$ cat src/rtl/vga_sync_decoder.sv
// VGA sync decoder: recovers raster timing and pixel coordinates
// from an hsync/vsync pair, measures line/frame length, reports lock.
module vga_sync_decoder #(
  parameter int POSITION_WIDTH = 10,
  parameter logic [POSITION_WIDTH-1:0] H_VISIBLE_AREA = POSITION_WIDTH'(640),
  parameter logic [POSITION_WIDTH-1:0] H_BACK_PORCH = POSITION_WIDTH'(48),
  parameter logic H_ACTIVE_POLARITY = 1'b0,
  parameter logic [POSITION_WIDTH-1:0] V_VISIBLE_AREA = POSITION_WIDTH'(480),
  parameter logic [POSITION_WIDTH-1:0] V_BACK_PORCH = POSITION_WIDTH'(33),
  parameter logic V_ACTIVE_POLARITY = 1'b0,
  parameter int LOCK_FRAMES = 2
) (
  input  logic                      pixel_clock,
  input  logic                      reset,
  input  logic                      vga_horizontal_sync,
  input  logic                      vga_vertical_sync,
  output logic [POSITION_WIDTH-1:0] h_position,
  output logic [POSITION_WIDTH-1:0] v_position,
  output logic                      visible_area,
  output logic                      frame_start,
  output logic [POSITION_WIDTH-1:0] h_total,
  output logic [POSITION_WIDTH-1:0] v_total,
  output logic                      locked
);

  localparam int PW = POSITION_WIDTH;
  localparam logic [PW-1:0] ONE = PW'(1);
  localparam logic [PW-1:0] ONES = '1;

  typedef enum logic [1:0] {
    SEARCH,
    TRACK,
    LOCKED
  } state_t;

  state_t state_q, state_d;
  logic [2:0] good_q, good_d, good_inc;
  logic h_mismatch_q, h_mismatch_d;

  logic h_sync_q, v_sync_q;
  logic h_act, v_act;
  logic h_act_d, v_act_d;
  logic h_fall, v_fall;
  logic h_wrap;
  logic h_mis, v_mis;
  logic frame_ok, timeout;

  logic [PW-1:0] h_count, v_count;
  logic [PW-1:0] h_period, v_period;

  assign h_act = ~(h_sync_q ^ H_ACTIVE_POLARITY);
  assign v_act = ~(v_sync_q ^ V_ACTIVE_POLARITY);
  assign h_fall = h_act_d & ~h_act;
  assign v_fall = v_act_d & ~v_act;

  assign h_period = h_count + ONE;
  assign v_period = v_count + ONE;
  assign h_wrap = ~h_fall & (h_position == h_total - ONE);

  assign h_mis = h_fall & (h_period != h_total);
  assign v_mis = v_fall & (v_period != v_total);
  assign timeout = (h_count == ONES) | (v_count == ONES);

  always_ff @(posedge pixel_clock) begin
    if (reset) begin
      h_sync_q <= ~H_ACTIVE_POLARITY;
      v_sync_q <= ~V_ACTIVE_POLARITY;
      h_act_d <= 1'b0;
      v_act_d <= 1'b0;
    end else begin
      h_sync_q <= vga_horizontal_sync;
      v_sync_q <= vga_vertical_sync;
      h_act_d <= h_act;
      v_act_d <= v_act;
    end
  end

  always_ff @(posedge pixel_clock) begin
    if (reset) begin
      h_count <= '0;
      h_total <= '0;
      h_position <= '0;
    end else begin
      if (h_fall) begin
        h_count <= '0;
        h_total <= h_period;
        h_position <= h_period - H_BACK_PORCH;
      end else begin
        if (h_count != ONES) h_count <= h_period;
        h_position <= h_wrap ? '0 : h_position + ONE;
      end
    end
  end

  // vsync load wins over a coincident line wrap
  always_ff @(posedge pixel_clock) begin
    if (reset) begin
      v_count <= '0;
      v_total <= '0;
      v_position <= '0;
    end else if (v_fall) begin
      v_count <= '0;
      v_total <= v_period;
      v_position <= v_period - V_BACK_PORCH;
    end else if (h_wrap) begin
      if (v_count != ONES) v_count <= v_period;
      if (v_position == v_total - ONE) v_position <= '0;
      else v_position <= v_position + ONE;
    end
  end

  always_ff @(posedge pixel_clock) begin
    if (reset) begin
      state_q <= SEARCH;
      good_q <= '0;
      h_mismatch_q <= 1'b0;
    end else begin
      state_q <= state_d;
      good_q <= good_d;
      h_mismatch_q <= h_mismatch_d;
    end
  end

  assign good_inc = good_q + 3'd1;
  assign frame_ok = ~h_mismatch_q & ~h_mis & ~v_mis;

  always_comb begin
    state_d = state_q;
    good_d = good_q;
    h_mismatch_d = h_mismatch_q | h_mis;
    unique case (state_q)
      SEARCH: begin
        if (v_fall) begin
          state_d = TRACK;
          good_d = '0;
          h_mismatch_d = 1'b0;
        end
      end
      TRACK: begin
        if (v_fall) begin
          h_mismatch_d = 1'b0;
          if (frame_ok) begin
            good_d = good_inc;
            if (good_inc == 3'(LOCK_FRAMES)) state_d = LOCKED;
          end else begin
            good_d = '0;
          end
        end
      end
      LOCKED: begin
        if (h_mis | v_mis) begin
          state_d = TRACK;
          good_d = '0;
        end
      end
      default: state_d = SEARCH;
    endcase
    if (timeout) begin
      state_d = SEARCH;
      good_d = '0;
    end
  end

  assign locked = (state_q == LOCKED);
  assign visible_area = locked &
    (h_position < H_VISIBLE_AREA) &
    (v_position < V_VISIBLE_AREA);
  assign frame_start = locked &
    (h_position == '0) & (v_position == '0);

endmodule

$ cat config.mk
export PLATFORM = ihp-sg13g2
export DESIGN_NAME = vga_sync_decoder
export DESIGN_NICKNAME = d
export VERILOG_FILES = /design/src/rtl/vga_sync_decoder.sv
export SDC_FILE = /design/constraint.sdc
export NUM_CORES = 1
export LEC_CHECK = 0
export ABC_CLOCK_PERIOD_IN_PS = 3200
export BUFFER_PORTS_ARGS = -buffer_cell sg13g2_buf_2
export CAP_MARGIN = 20
export CELL_PAD_IN_SITES_DETAIL_PLACEMENT = 1
export CELL_PAD_IN_SITES_GLOBAL_PLACEMENT = 1
export CORE_ASPECT_RATIO = 1.4
export CORE_MARGIN = 20
export CORE_UTILIZATION = 25
export DETAILED_ROUTE_END_ITERATION = 10
export MAX_ROUTING_LAYER = Metal4
export PLACE_DENSITY = 0.55
export SYNTH_ARGS = -nofsm -noshare
export SYNTH_HDL_FRONTEND = slang
export SYNTH_SLANG_ARGS = --single-unit
$ cat constraint.sdc
create_clock -name pixel_clock -period 3.2 [get_ports pixel_clock]
set_input_delay 0.48 -clock pixel_clock [delete_from_list [all_inputs] [get_ports pixel_clock]]
set_output_delay 0.48 -clock pixel_clock [all_outputs]
set_load 0.01 [all_outputs]
# Word-level counts from Yosys, hierarchy flattened
# Index checks and enable logic that the tools add are counted.
[word_totals]
ff_bits = 70
in_bits = 4
ramBits = 0
mem_bits_ro = 0
n_memories = 0
word_cells = 90
latchBits = 0
output_inout_bits = 43
[op_classes]
n_mux = 18
order_cmp = 2
n_shift = 0
n_bitwise = 20
addsub = 9
n_div = 0
eq_ne = 16
n_mul = 0
n_reduce_logical = 12
[ops]
columns = ["op", "n"]
rows = [
  ["two-way mux 10 bit", 5],
  ["adder 10 x 1 -> 10 bit, second input constant", 4],
  ["equality test 10 bit", 2],
  ["equality test 10 bit, second input constant", 2],
  ["logical NOT 10 bit", 2],
  ["!= test 10 bit", 2],
  ["!= test 10 bit, second input constant", 2],
  ["subtractor 10 x 1 -> 10 bit, second input constant", 2],
  ["subtractor 10 x 6 -> 10 bit, second input constant", 2],
  ["two-way mux 3 bit", 4],
  ["bitwise AND 1 bit", 11],
  ["less-than comparator 10 bit, second input constant", 1],
  ["less-than comparator 10 x 9 -> 1 bit, second input constant", 1],
  ["two-way mux 2 bit", 5],
  ["case mux 3 bit (3 select lines)", 1],
  ["!= test 2 bit, second input constant", 4],
  ["OR reduction 2 bit", 4],
  ["NOT 1 bit", 6],
  ["case mux 2 bit (3 select lines)", 1],
  ["AND reduction 5 bit", 1],
  ["AND reduction 4 bit", 1],
  ["adder 3 x 1 -> 3 bit, second input constant", 1],
  ["equality test 3 x 2 -> 1 bit, second input constant", 1],
  ["bitwise OR 1 bit", 3],
  ["8 further kinds", 9],
]

# Logic depth before layout (Yosys ltp)
# Gate-level depths: netlist of the first run.
[logic_depth]
ltp_word = 9
depth_mapped = 12
ltp_nobuf = 8

# Worst setup path before layout of the first run
# OpenSTA, ideal clock, no wires.
[synth_timing]
kind = "register -> register"
from = "register h_total[0]"
to = "register v_position[9]"
t_arrival_ns = 1.513
required_time_ns = 3.062
period_less_slack_ns = 1.651
slack_ns = 1.549
n_path_buf = 2
setup_time_ns = 0.138
path_stages_with_launch = 11
cell_sequence = "dfrbpq_1 > buf_8 > nor3_2 > nand4_1 > mux2_1 > or4_1 > or2_1 > buf_8 > nor3_2 > nand2_2 > a221oi_1"
[synth_via]
elab_chain_len = 4
[synth_rtl]
columns = ["item", "line_no", "text"]
rows = [
  ["start: declaration", "21", "output logic [POSITION_WIDTH-1:0] h_total,"],
  ["start signal: assignment", "86", "h_total <= h_period;"],
  ["subtractor 10 x 1 -> 10 bit", "58", "assign h_wrap = ~h_fall & (h_position == h_total - ONE);"],
  ["equality test 10 bit", "58", ""],
  ["bitwise AND 1 bit", "58", ""],
  ["nonzero test 2 bit (no source line)", "--", ""],
  ["end signal: assignment", "104", "v_position <= v_period - V_BACK_PORCH;"],
  ["end signal: assignment", "108", "else v_position <= v_position + ONE;"],
  ["end: declaration", "18", "output logic [POSITION_WIDTH-1:0] v_position,"],
]
# No other way between the ends.
# A chain may end at the register's enable or synchronous reset.

# Worst setup path after layout of the first run
[layout_timing]
from = "register v_count[3]"
to = "register good_q[2]"
[layout_via]
elab_chain_len = 8
elab_cells_between_ends = 14
classes_between = "add/sub: 1; eq/ne: 3; mux: 3; bitwise: 5; reduce/logical: 2"
[layout_rtl]
columns = ["item", "line_no", "text"]
rows = [
  ["start: declaration", "48", "logic [PW-1:0] h_count, v_count;"],
  ["start signal: assignment", "106", "if (v_count != ONES) v_count <= v_period;"],
  ["adder 10 x 1 -> 10 bit", "57", "assign v_period = v_count + ONE;"],
  ["!= test 10 bit", "61", "assign v_mis = v_fall & (v_period != v_total);"],
  ["bitwise AND 1 bit", "61", ""],
  ["NOT 1 bit", "125", "assign frame_ok = ~h_mismatch_q & ~h_mis & ~v_mis;"],
  ["bitwise AND 1 bit", "125", ""],
  ["two-way mux 3 bit", "142", "if (frame_ok) begin"],
  ["two-way mux 3 bit", "140", "if (v_fall) begin"],
  ["case mux 3 bit (3 select lines)", "131", "unique case (state_q)"],
  ["end signal: assignment", "119", "good_q <= good_d;"],
  ["end: declaration", "37", "logic [2:0] good_q, good_d, good_inc;"],
]
# Several ways; a longest one is shown, not always the timed one. The select of a mux whose other input is x is not followed.

==> results.sh, run 1 <==
export IMPL_status="complete, but fails checks"
export IMPL_violations="fanout limit"
export IMPL_critPathCaptureType="flop"
export IMPL_layout_min_cycle_time_ns=2.11
export IMPL_synthToLayoutAreaGrowth_pct=13.7
export IMPL_tightest_slew_ns=0.479
export IMPL_n_antenna_cell=0
export IMPL_seq_area_frac_synth_pct=36.9
export IMPL_io_pins=47
export IMPL_path_clk_slew_ns=0.03
export IMPL_min_from="v_sync_q"
export IMPL_cts_tree="built"
export IMPL_cts_hold_buffers=0
export IMPL_detail_route_antenna_nets=0
export IMPL_cp_startpoint="v_count[3]"
export IMPL_grt_pass1_wl_um=34800
export IMPL_io_buffers=46
export IMPL_dpl_cell_area_mm2=0.00977
export IMPL_drive_above_1_share_pct=9.77
export IMPL_crit_path_max_incr_delay_ns=0.34
export IMPL_ff_latch_area_mm2=0.00343
export IMPL_synth_seq_cells=70
export IMPL_multi_input_area_mm2=0.00493
export IMPL_clkPwrFrac_pct=44.2
export IMPL_post_cts_setup_buffer_count=0
export IMPL_path_cells="buf_1 > nand4_1 > nor3_2 > a21oi_1 > nor4_1 > nand4_1 > a221oi_1 > a22oi_1 > o21ai_1"
export IMPL_relSlewSlack_pct=80.9
export IMPL_die_area_mm2=0.0545
export IMPL_crit_type="flop to flop"
export IMPL_dp_hpwl_um=18000
export IMPL_num_vias=4614
export IMPL_worstPathArrival_ns=2.28
export IMPL_p_int_w=0.00203
export IMPL_synthTopCellsByArea="dfrbpq_1 (37%), nor2_1 (6.7%), xnor2_1 (5.3%)"
export IMPL_seqPwrFrac_pct=49.7
export IMPL_tapCellCount=0
export IMPL_crit_top_cell="nand4_1"
export IMPL_rows=59
export IMPL_yosysWarnings=1
export IMPL_reg2reg_from="v_count[3]"
export IMPL_syn_inst=653
export IMPL_crit_slowest_cell="a221oi_1"
export IMPL_fanout_violations=1
export IMPL_avgSynthCellArea_um2=14.2
export IMPL_grt_max_degree=17
export IMPL_die_width_um=203
export IMPL_synth_common_cells="nor2_1 (86), dfrbpq_1 (70), o21ai_1 (50), a21oi_1 (39), nand2_1 (38)"
export IMPL_finalSetupViolCount=0
export IMPL_rrSetupSlack_ns=1.09
export IMPL_synth_cell_types=38
export IMPL_final_setup_tns_ns=0
export IMPL_fillerInstances=2745
export IMPL_wl_um=22800
export IMPL_hold_viol=0
export IMPL_final_nets=774
export IMPL_sw_frac_of_total_pct=18.3
export IMPL_core_mm2=0.0363
export IMPL_clock_skew_ns=0.00638
export IMPL_drtIter0Drc=203
export IMPL_power_switching_w=0.000454
export IMPL_start_util_pct=25.6
export IMPL_clock_sinks=70
export IMPL_cp_start_kind="flop"
export IMPL_period_share_pct=66.1
export IMPL_htreeDepth=4
export IMPL_final_area_mm2=0.0106
export IMPL_hp_class="flop to flop"
export IMPL_max_cap_violations=0
export IMPL_clockRootBuffer="buf_8"
export IMPL_numCtsBuffers=17
export IMPL_synth_most_common_cell="nor2_1"
export IMPL_cp_required_ns=3.37
export IMPL_wl_per_cell_um=29.3
export IMPL_first_pass_iters=4
export IMPL_syn_area_mm2=0.00930
export IMPL_globalplace_congestion=0.607
export IMPL_ys_flop_type="dfrbpq_1"
export IMPL_slew_violations=0
export IMPL_grt_pass1_vias=4735
export IMPL_combPwrFrac_pct=6.1
export IMPL_clk_latency_ns=0.30
export IMPL_path_max_fanout=8
export IMPL_track_usage_pct=7.85
export IMPL_rsz0062_at_grt="false"
export IMPL_die_h_um=268
export IMPL_clockBufferDepth=2
export IMPL_drc=0
export IMPL_ir_worst_vdd_uv=5840
export IMPL_leakage_nw=1580
export IMPL_synth_top_cell_by_area="dfrbpq_1"
export IMPL_pwr_density_cell_mw_per_mm2=235
export IMPL_cts_resized=0
export IMPL_netlist_area_leader_share_pct=36.9
export IMPL_fmax_mhz=473
export IMPL_gr_total_overflow=0
export IMPL_vias_per_cell=5.93
export IMPL_grt_antenna_before_repair=0
-- area by class of cell --
| class | instances | share of cell area (%) |
|---|---|---|
| flip-flops and latches | 70 | 32.4 |
| tie cells | 70 | 4.80 |
| inverters | 31 | 1.60 |
| repair buffers | 90 | 6.97 |
| clock inverters | 10 | 0.515 |
| multi-input cells | 490 | 46.6 |
| clock buffers | 17 | 7.09 |
-- worst paths after layout --
check / to / cells after the start
max: good_q[2] / 9
min: v_act_d / 1
max reg2reg: good_q[2] / 9
min reg2reg: v_act_d / 1
-- worst max-delay path: cells and delay by family (launching register included) --
family | cells | cell delay [ns]
buffers and inverters | 1 | 0.19
AOI/OAI and AO/OA | 4 | 0.71
DFF | 1 | 0.19
and+or+nand+nor | 4 | 0.88
-- per-stage QoR --
| stage | total power [W] | cells | hold slack [ns] | worst slack (ns) | utilization (%) |
|---|---|---|---|---|---|
| floorplan | 0.00135 | 722 | 0.244 | 1.55 | - |
| global placement | 0.00140 | 751 | 0.259 | 1.10 | 26.9 |
| detailed placement | 0.00140 | 751 | 0.263 | 1.10 | 26.9 |
| CTS | 0.00252 | 778 | 0.270 | 1.09 | 29.1 |
| global route | 0.00257 | 778 | 0.283 | 0.830 | 29.1 |
| finish | 0.00248 | 778 | 0.267 | 1.09 | 29.1 |
-- routing by layer --
layer | vias up | wire length (µm) | GRT usage [%]
Metal5 | - | 0 | -
Metal4 | 0 | 468 | 0.193
Metal3 | 64 | 8780 | 7.73
Metal2 | 2109 | 13500 | 15.7
Metal1 | 2441 | - | -
-- cell usage in the layout (no fill, tap or decap), types with 3 or more instances in the layout --
cell type,count
mux2_1,6
nor2b_1,24
a221oi_1,10
nor2_1,86
nand3_1,21
a21o_1,5
nor3_2,4
buf_2,46
or4_1,3
and3_1,7
o21ai_1,50
or2_1,8
buf_1,44
xnor2_1,34
buf_16,16
nand3b_1,5
xor2_1,27
nand4_1,18
inv_1,41
a22oi_1,15
a21oi_1,39
nor4_1,11
dfrbpq_1,70
nand2_1,38
nor3_1,30
and4_1,6
tiehi,70
and2_1,15
nand2b_1,18
-- power groups by stage --
| stage | registers, W | clock network [W] | logic (W) |
|---|---|---|---|
| 2_1_floorplan | 0.00124 | 0 | 0.000118 |
| 3_3_place_gp | 0.00125 | 0 | 0.000152 |
| 3_5_place_dp | 0.00125 | 0 | 0.000153 |
| 4_1_cts | 0.00124 | 0.00113 | 0.000153 |
| 5_1_grt | 0.00124 | 0.00116 | 0.000171 |
| 6_report | 0.00124 | 0.00110 | 0.000151 |
-- state kept, by name, indices dropped and copies added (netlist names) --
name          flops
h_count          10
h_position       10
h_total          10
v_count          10
v_position       10
v_total          10
good_q            3
state_q           2
h_act_d           1
h_mismatch_q      1
h_sync_q          1
v_act_d           1
v_sync_q          1
-- cells by family (layout without fill, tap and decap cells) --
kind of cell | count (synthesis) | in the layout | share of synthesized area [%]
compound gates | 120 | 120 | 12.8
xor+xnor | 61 | 61 | 9.52
simple gates | 302 | 302 | 29.3
flops | 70 | 70 | 36.9
mux | 7 | 7 | 1.38
other cells | 1 | 70 | 0.0780
buf+inv | 92 | 148 | 10.1
Power figures use the tool's default switching activity.
==> inputs of run 2 (changes only) <==
--- a/config.mk
+++ b/config.mk
@@ -5,7 +5,7 @@
 export SDC_FILE = /design/constraint.sdc
 export NUM_CORES = 1
 export LEC_CHECK = 0
-export ABC_CLOCK_PERIOD_IN_PS = 3200
+export ABC_CLOCK_PERIOD_IN_PS = 1850
 export BUFFER_PORTS_ARGS = -buffer_cell sg13g2_buf_2
 export CAP_MARGIN = 20
 export CELL_PAD_IN_SITES_DETAIL_PLACEMENT = 1
@@ -15,7 +15,7 @@
 export CORE_UTILIZATION = 25
 export DETAILED_ROUTE_END_ITERATION = 10
 export MAX_ROUTING_LAYER = Metal4
-export PLACE_DENSITY = 0.55
+export PLACE_DENSITY = 0.57
 export SYNTH_ARGS = -nofsm -noshare
 export SYNTH_HDL_FRONTEND = slang
 export SYNTH_SLANG_ARGS = --single-unit
==> constraint.sdc (replaced) <==
create_clock -name pixel_clock -period 1.85 [get_ports pixel_clock]
set_input_delay 0.2775 -clock pixel_clock [delete_from_list [all_inputs] [get_ports pixel_clock]]
set_output_delay 0.2775 -clock pixel_clock [all_outputs]
set_load 0.01 [all_outputs]
==> run 2 against run 1 <==
- the run still ends with fanout limit unresolved
- via count rose by 3.8%
- hold slack got worse by 0.13 ns
- critical path depth increased by 4
- power rose by 73%
- clock power up 72%
- clock-buffer cell count unchanged
- fmax rose by 17%
- flip-flop and latch count did not move
- largest cell class unchanged
- worst setup slack got worse by 1.0 ns
- first-iteration DRC count is 4.4% lower
- largest power group unchanged
- highest routed layer unchanged
==> results.sh, run 2 (synthesis results as in run 1) <==
export IMPL_fin_hold_ws_ns=0.140
export IMPL_core_mm2=0.0363
export IMPL_rr_worst_depth=13
export IMPL_first_pass_iters=4
export IMPL_tightest_slew_ns=0.388
export IMPL_cp_start_kind="flop"
export IMPL_relSlewSlack_pct=84.5
export IMPL_die_width_um=203
export IMPL_sw_frac_of_total_pct=18.1
export IMPL_leakage_nw=1550
export IMPL_critPathCaptureType="flop"
export IMPL_track_usage_pct=7.94
export IMPL_start_util_pct=25.6
export IMPL_final_util_pct=30.4
export IMPL_io_buffers=46
export IMPL_grt_antenna_before_repair=0
export IMPL_worstPathArrival_ns=1.98
export IMPL_period_share_pct=97.5
export IMPL_dp_hpwl_um=18300
export IMPL_slew_violations=0
export IMPL_violations="fanout limit"
export IMPL_combPwrFrac_pct=6.6
export IMPL_final_nets=825
export IMPL_clock_skew_ns=0.0195
export IMPL_grt_max_degree=17
export IMPL_finalSetupViolCount=0
export IMPL_wl_um=23000
export IMPL_num_vias=4788
export IMPL_wl_per_cell_um=27.7
export IMPL_clockRootBuffer="buf_8"
export IMPL_clock_sinks=70
export IMPL_grt_pass1_wl_um=35200
export IMPL_final_area_mm2=0.0110
export IMPL_max_cap_violations=0
export IMPL_pwr_density_cell_mw_per_mm2=390
export IMPL_die_h_um=268
export IMPL_fmax_mhz=555
export IMPL_die_area_mm2=0.0545
export IMPL_final_cell_mix="nor2_1 (86), buf_1 (77), tiehi (70)"
export IMPL_io_pins=47
export IMPL_rows=59
export IMPL_tapCellCount=0
export IMPL_clockBufferDepth=2
export IMPL_gr_total_overflow=0
export IMPL_status="complete, but fails checks"
export IMPL_hp_class="input port to flop"
export IMPL_drive_above_1_share_pct=12.4
export IMPL_path_max_fanout=4
export IMPL_ir_worst_vdd_uv=29600
export IMPL_p_int_w=0.00352
export IMPL_dpl_cell_area_mm2=0.0100
export IMPL_vias_per_cell=5.78
export IMPL_cts_hold_buffers=0
export IMPL_layout_min_cycle_time_ns=1.80
export IMPL_n_antenna_cell=0
export IMPL_globalplace_congestion=0.594
export IMPL_grt_pass1_vias=4986
export IMPL_detail_route_antenna_nets=0
export IMPL_numCtsBuffers=17
export IMPL_hold_viol=0
export IMPL_clk_latency_ns=0.31
export IMPL_mostFrequentLayoutCell="nor2_1"
export IMPL_power_switching_w=0.000778
export IMPL_drtIter0Drc=194
export IMPL_htreeDepth=4
export IMPL_clkPwrFrac_pct=43.8
export IMPL_cts_tree="built"
export IMPL_power_w=0.00430
export IMPL_holdPathStages=2
export IMPL_drc=0
export IMPL_fanout_violations=1
export IMPL_crit_type="flop to flop"
export IMPL_path_clk_slew_ns=0.03
export IMPL_synthToLayoutAreaGrowth_pct=18.7
export IMPL_seqPwrFrac_pct=49.5
export IMPL_cp_required_ns=2.03
export IMPL_fillerInstances=2736
## run 2: critical path, stage by stage (launching register included)
cell and delay [ns]:
dfrbpq_1 0.18, nor3_2 0.18, buf_2 0.14, and4_2 0.18, a221oi_1 0.04, or4_1 0.26, or2_2 0.20, buf_1 0.09
buf_1 0.08, buf_1 0.07, buf_1 0.06, buf_1 0.07, a22oi_1 0.07, nor2_1 0.05
## run 2: final timing paths
kind                startpoint  slack (ns)             to
max                 h_total[2]        0.05  h_position[9]
min          vga_vertical_sync        0.14       v_sync_q
max reg2reg         h_total[2]        0.05  h_position[9]
min reg2reg           v_sync_q        0.27        v_act_d
## run 2: metrics by stage
stage	setup slack (ns)	std cells	setup TNS, ns
final	0.0472	829	0
after global routing	-0.00288	829	-0.00288
after CTS	0.00950	812	0
after detailed placement	-0.0718	784	-0.386
after global placement	-0.0638	784	-0.385
after floorplan	0.199	722	0
## run 2: per-layer routing
metal   part of all wire, %  wire length [µm]  track usage [%]
Metal2                   58             13300             15.5
Metal3                   39              9000             8.23
Metal4                  2.7               612                0
Metal5                    0                 0                -
## run 2: power by group through the flow
stage          Sequential [W]  Clock (W)  Combinational, W
6_report              0.00213    0.00189          0.000286
5_1_grt               0.00214    0.00201          0.000324
4_1_cts               0.00213    0.00194          0.000283
3_5_place_dp          0.00215          0          0.000280
3_3_place_gp          0.00215          0          0.000280
2_1_floorplan         0.00214          0          0.000204
## run 2: cell type report
class                   count  area, µm²  area share (%)
clock inverters            10       54.4           0.493
inverters                  31        169            1.53
repair buffers            141       1170            10.6
clock buffers              17        749            6.79
flip-flops and latches     70       3440            31.1
tie cells                  70        508            4.60
multi-input cells         490       4950            44.8
## run 2: what timing repair did
| action | 4_1_cts | 5_1_grt |
|---|---|---|
| setup buffers | 1 | 17 |
| endpoints found under the setup margin | 12 | 17 |
| gates resized for setup | 2 | 15 |
| pin swaps | 1 | 16 |
| gates cloned | 0 | 0 |
==> inputs of run 3 (changes only) <==
--- a/config.mk
+++ b/config.mk
@@ -14,6 +14,7 @@
 export CORE_MARGIN = 20
 export CORE_UTILIZATION = 25
 export DETAILED_ROUTE_END_ITERATION = 10
+export GPL_TIMING_DRIVEN = 0
 export MAX_ROUTING_LAYER = Metal4
 export PLACE_DENSITY = 0.57
 export SYNTH_ARGS = -nofsm -noshare
==> run 3 against run 2 <==
- the flow finishes with violations (fanout limit, setup timing)
- power increased by 1.1%
- final area increased by 8.8%
- critical path type unchanged
- sequential share of layout area decreased by 2.4 points
- register-to-register slack got worse by 0.05 ns
- critical path depth increased by 2
- largest power group unchanged
- cell count increased by 6.8%
- flip-flop and latch count unchanged
==> results.sh, run 3 (synthesis results as in run 1) <==
export IMPL_status="complete, but fails checks"
export IMPL_violations="fanout limit, setup timing"
export IMPL_clockBufferDepth=2
export IMPL_layout_min_cycle_time_ns=1.85
export IMPL_detail_route_antenna_nets=0
export IMPL_wl_um=26300
export IMPL_cp_start_kind="flop"
export IMPL_track_usage_pct=9.05
export IMPL_power_w=0.00435
export IMPL_clock_skew_ns=0.00709
export IMPL_min_from="vga_horizontal_sync"
export IMPL_crit_family="buffers and inverters"
export IMPL_hp_class="input port to flop"
export IMPL_slew_violations=0
export IMPL_dp_slack_ns=-0.526
export IMPL_period_share_pct=100
export IMPL_fmax_mhz=540
export IMPL_start_util_pct=25.6
export IMPL_tightest_slew_ns=0.467
export IMPL_htreeDepth=4
export IMPL_mostFrequentLayoutCell="buf_1"
export IMPL_holdPathStages=2
export IMPL_final_cell_mix="buf_1 (95), nor2_1 (83), tiehi (70)"
export IMPL_metal2_length_um=15800
export IMPL_max_cap_violations=0
export IMPL_setup_slack_ns=-0.00271
export IMPL_critPathBufInv=7
export IMPL_die_area_mm2=0.0545
export IMPL_cp_required_ns=2.02
export IMPL_drive_above_1_share_pct=17.4
export IMPL_path_clk_slew_ns=0.03
export IMPL_n_antenna_cell=0
export IMPL_worstPathArrival_ns=2.02
export IMPL_drc=0
export IMPL_grt_metal4_usage_pct=0.113
export IMPL_metal3WireLength_um=9540
export IMPL_fillerInstances=2710
export IMPL_dp_hpwl_um=20500
export IMPL_clock_sinks=70
export IMPL_clockRootBuffer="buf_8"
export IMPL_reg2reg_from="v_count[1]"
export IMPL_finalSetupViolCount=1
export IMPL_rows=59
export IMPL_ir_worst_vdd_uv=6260
export IMPL_io_pins=47
export IMPL_crit_slowest_cell="dfrbpq_2"
export IMPL_cts_tree="built"
export IMPL_crit_top_cell="buf_2"
export IMPL_critPathCaptureType="flop"
export IMPL_crit_type="flop to flop"
export IMPL_r2r_end="good_q[1]"
export IMPL_hold_viol=0
export IMPL_busiest_layer="Metal2"
export IMPL_die_width_um=203
export IMPL_rrSetupSlack_ns=-0.003
export IMPL_multi_input_area_mm2=0.00498
export IMPL_grt_use_metal3_pct=8.58
export IMPL_rr_worst_depth=15
export IMPL_rsz0062_at_grt="true"
export IMPL_metal2_usage_pct=18.6
export IMPL_final_setup_tns_ns=-0.00271
export IMPL_wl_per_cell_um=29.7
export IMPL_pwr_density_cell_mw_per_mm2=362
export IMPL_crit_path_max_incr_delay_ns=0.21
export IMPL_ff_latch_area_mm2=0.00345
export IMPL_synthToLayoutAreaGrowth_pct=29.1
export IMPL_numCtsBuffers=17
export IMPL_cts_hold_buffers=0
export IMPL_relSlewSlack_pct=81.4
export IMPL_die_h_um=268
export IMPL_tapCellCount=0
export IMPL_drtIter0Drc=303
export IMPL_core_mm2=0.0363
export IMPL_metal4_length_um=890
export IMPL_grt_antenna_before_repair=0
export IMPL_min_to="h_sync_q"
export IMPL_num_vias=5182
export IMPL_path_max_fanout=8
export IMPL_io_buffers=45
export IMPL_path_cells="buf_16 > nand3_1 > buf_2 > buf_8 > nor3_2 > buf_2 > xnor2_1 > buf_1 > a22oi_1 > nand4_1 > buf_4 > a221oi_1 > buf_2 > nand4_1 > o21ai_1"
export IMPL_grt_max_degree=17
export IMPL_leakage_nw=1500
export IMPL_fanout_violations=1
export IMPL_gr_total_overflow=0
export IMPL_vias_per_cell=5.86
export IMPL_clk_latency_ns=0.30
export IMPL_first_pass_iters=5
export IMPL_globalplace_congestion=0.594
export IMPL_final_nets=881
export IMPL_grt_pass1_wl_um=39300
export IMPL_grt_pass1_vias=5198
## run 3: cell count changes in the layout (fill, tap and decap cells not counted), moves of 2 or more
cell,delta
and4_1,+2
and4_2,-2
buf_1,+18
buf_16,+2
buf_2,+7
buf_4,+5
buf_8,+24
dfrbpq_1,-9
dfrbpq_2,+9
nor2_1,-3
nor2_2,+3
## run 3: worst max path at each step
| stage | from | endpoint | cells after the start |
|---|---|---|---|
| CTS | h_total[1] | v_position[9] | 12 |
| global placement | h_total[1] | v_position[7] | 10 |
| floorplan | h_total[0] | v_position[9] | 10 |
| global route | v_count[2] | good_q[2] | 15 |
| detailed placement | v_count[2] | good_q[1] | 13 |
| finish | v_count[1] | good_q[1] | 15 |
## run 3: worst reg2reg max path, stage by stage, from the launching register on
cell and delay (ns):
dfrbpq_2 0.21, buf_16 0.08, nand3_1 0.08, buf_2 0.10, buf_8 0.08, nor3_2 0.10
buf_2 0.11, xnor2_1 0.09, buf_1 0.10, a22oi_1 0.07, nand4_1 0.13, buf_4 0.11
a221oi_1 0.14, buf_2 0.14, nand4_1 0.11, o21ai_1 0.06
## run 3: metrics by stage
stage	hold slack [ns]	std cells	util (%)	instance area [µm²]
2_1_floorplan	0.244	722	-	9800
3_3_place_gp	0.262	767	28.1	10200
3_5_place_dp	0.259	801	28.8	10500
4_1_cts	0.119	863	32.3	11700
5_1_grt	0.113	885	33.1	12000
6_report	0.143	885	33.1	12000
## run 3: cell type report
cell class | instances | area share, %
multi-input cells | 490 | 41.5
flip-flops and latches | 70 | 28.7
repair buffers | 148 | 12.5
clock buffers | 17 | 6.24
plain buffers | 49 | 4.97
tie cells | 70 | 4.23
inverters | 31 | 1.40
clock inverters | 10 | 0.453
## run 3: timing repair
item                                    4_1_cts  5_1_grt
endpoints found under the setup margin       35       29
pin swaps                                    19       27
gates resized for setup                      39       39
setup buffers                                39       31
## run 3: power by group
group          total (W)  internal [W]  switching, W
combinational   0.000335      0.000142      0.000192
clock            0.00188       0.00131      0.000574
sequential       0.00213       0.00210     0.0000322
total            0.00435       0.00355      0.000798
## run 3: routing by layer
layer   up-vias  share of wire (%)
Metal5        -                  0
Metal3      135                 36
Metal1     2657                  -
Metal2     2390                 60
Metal4        0                3.4
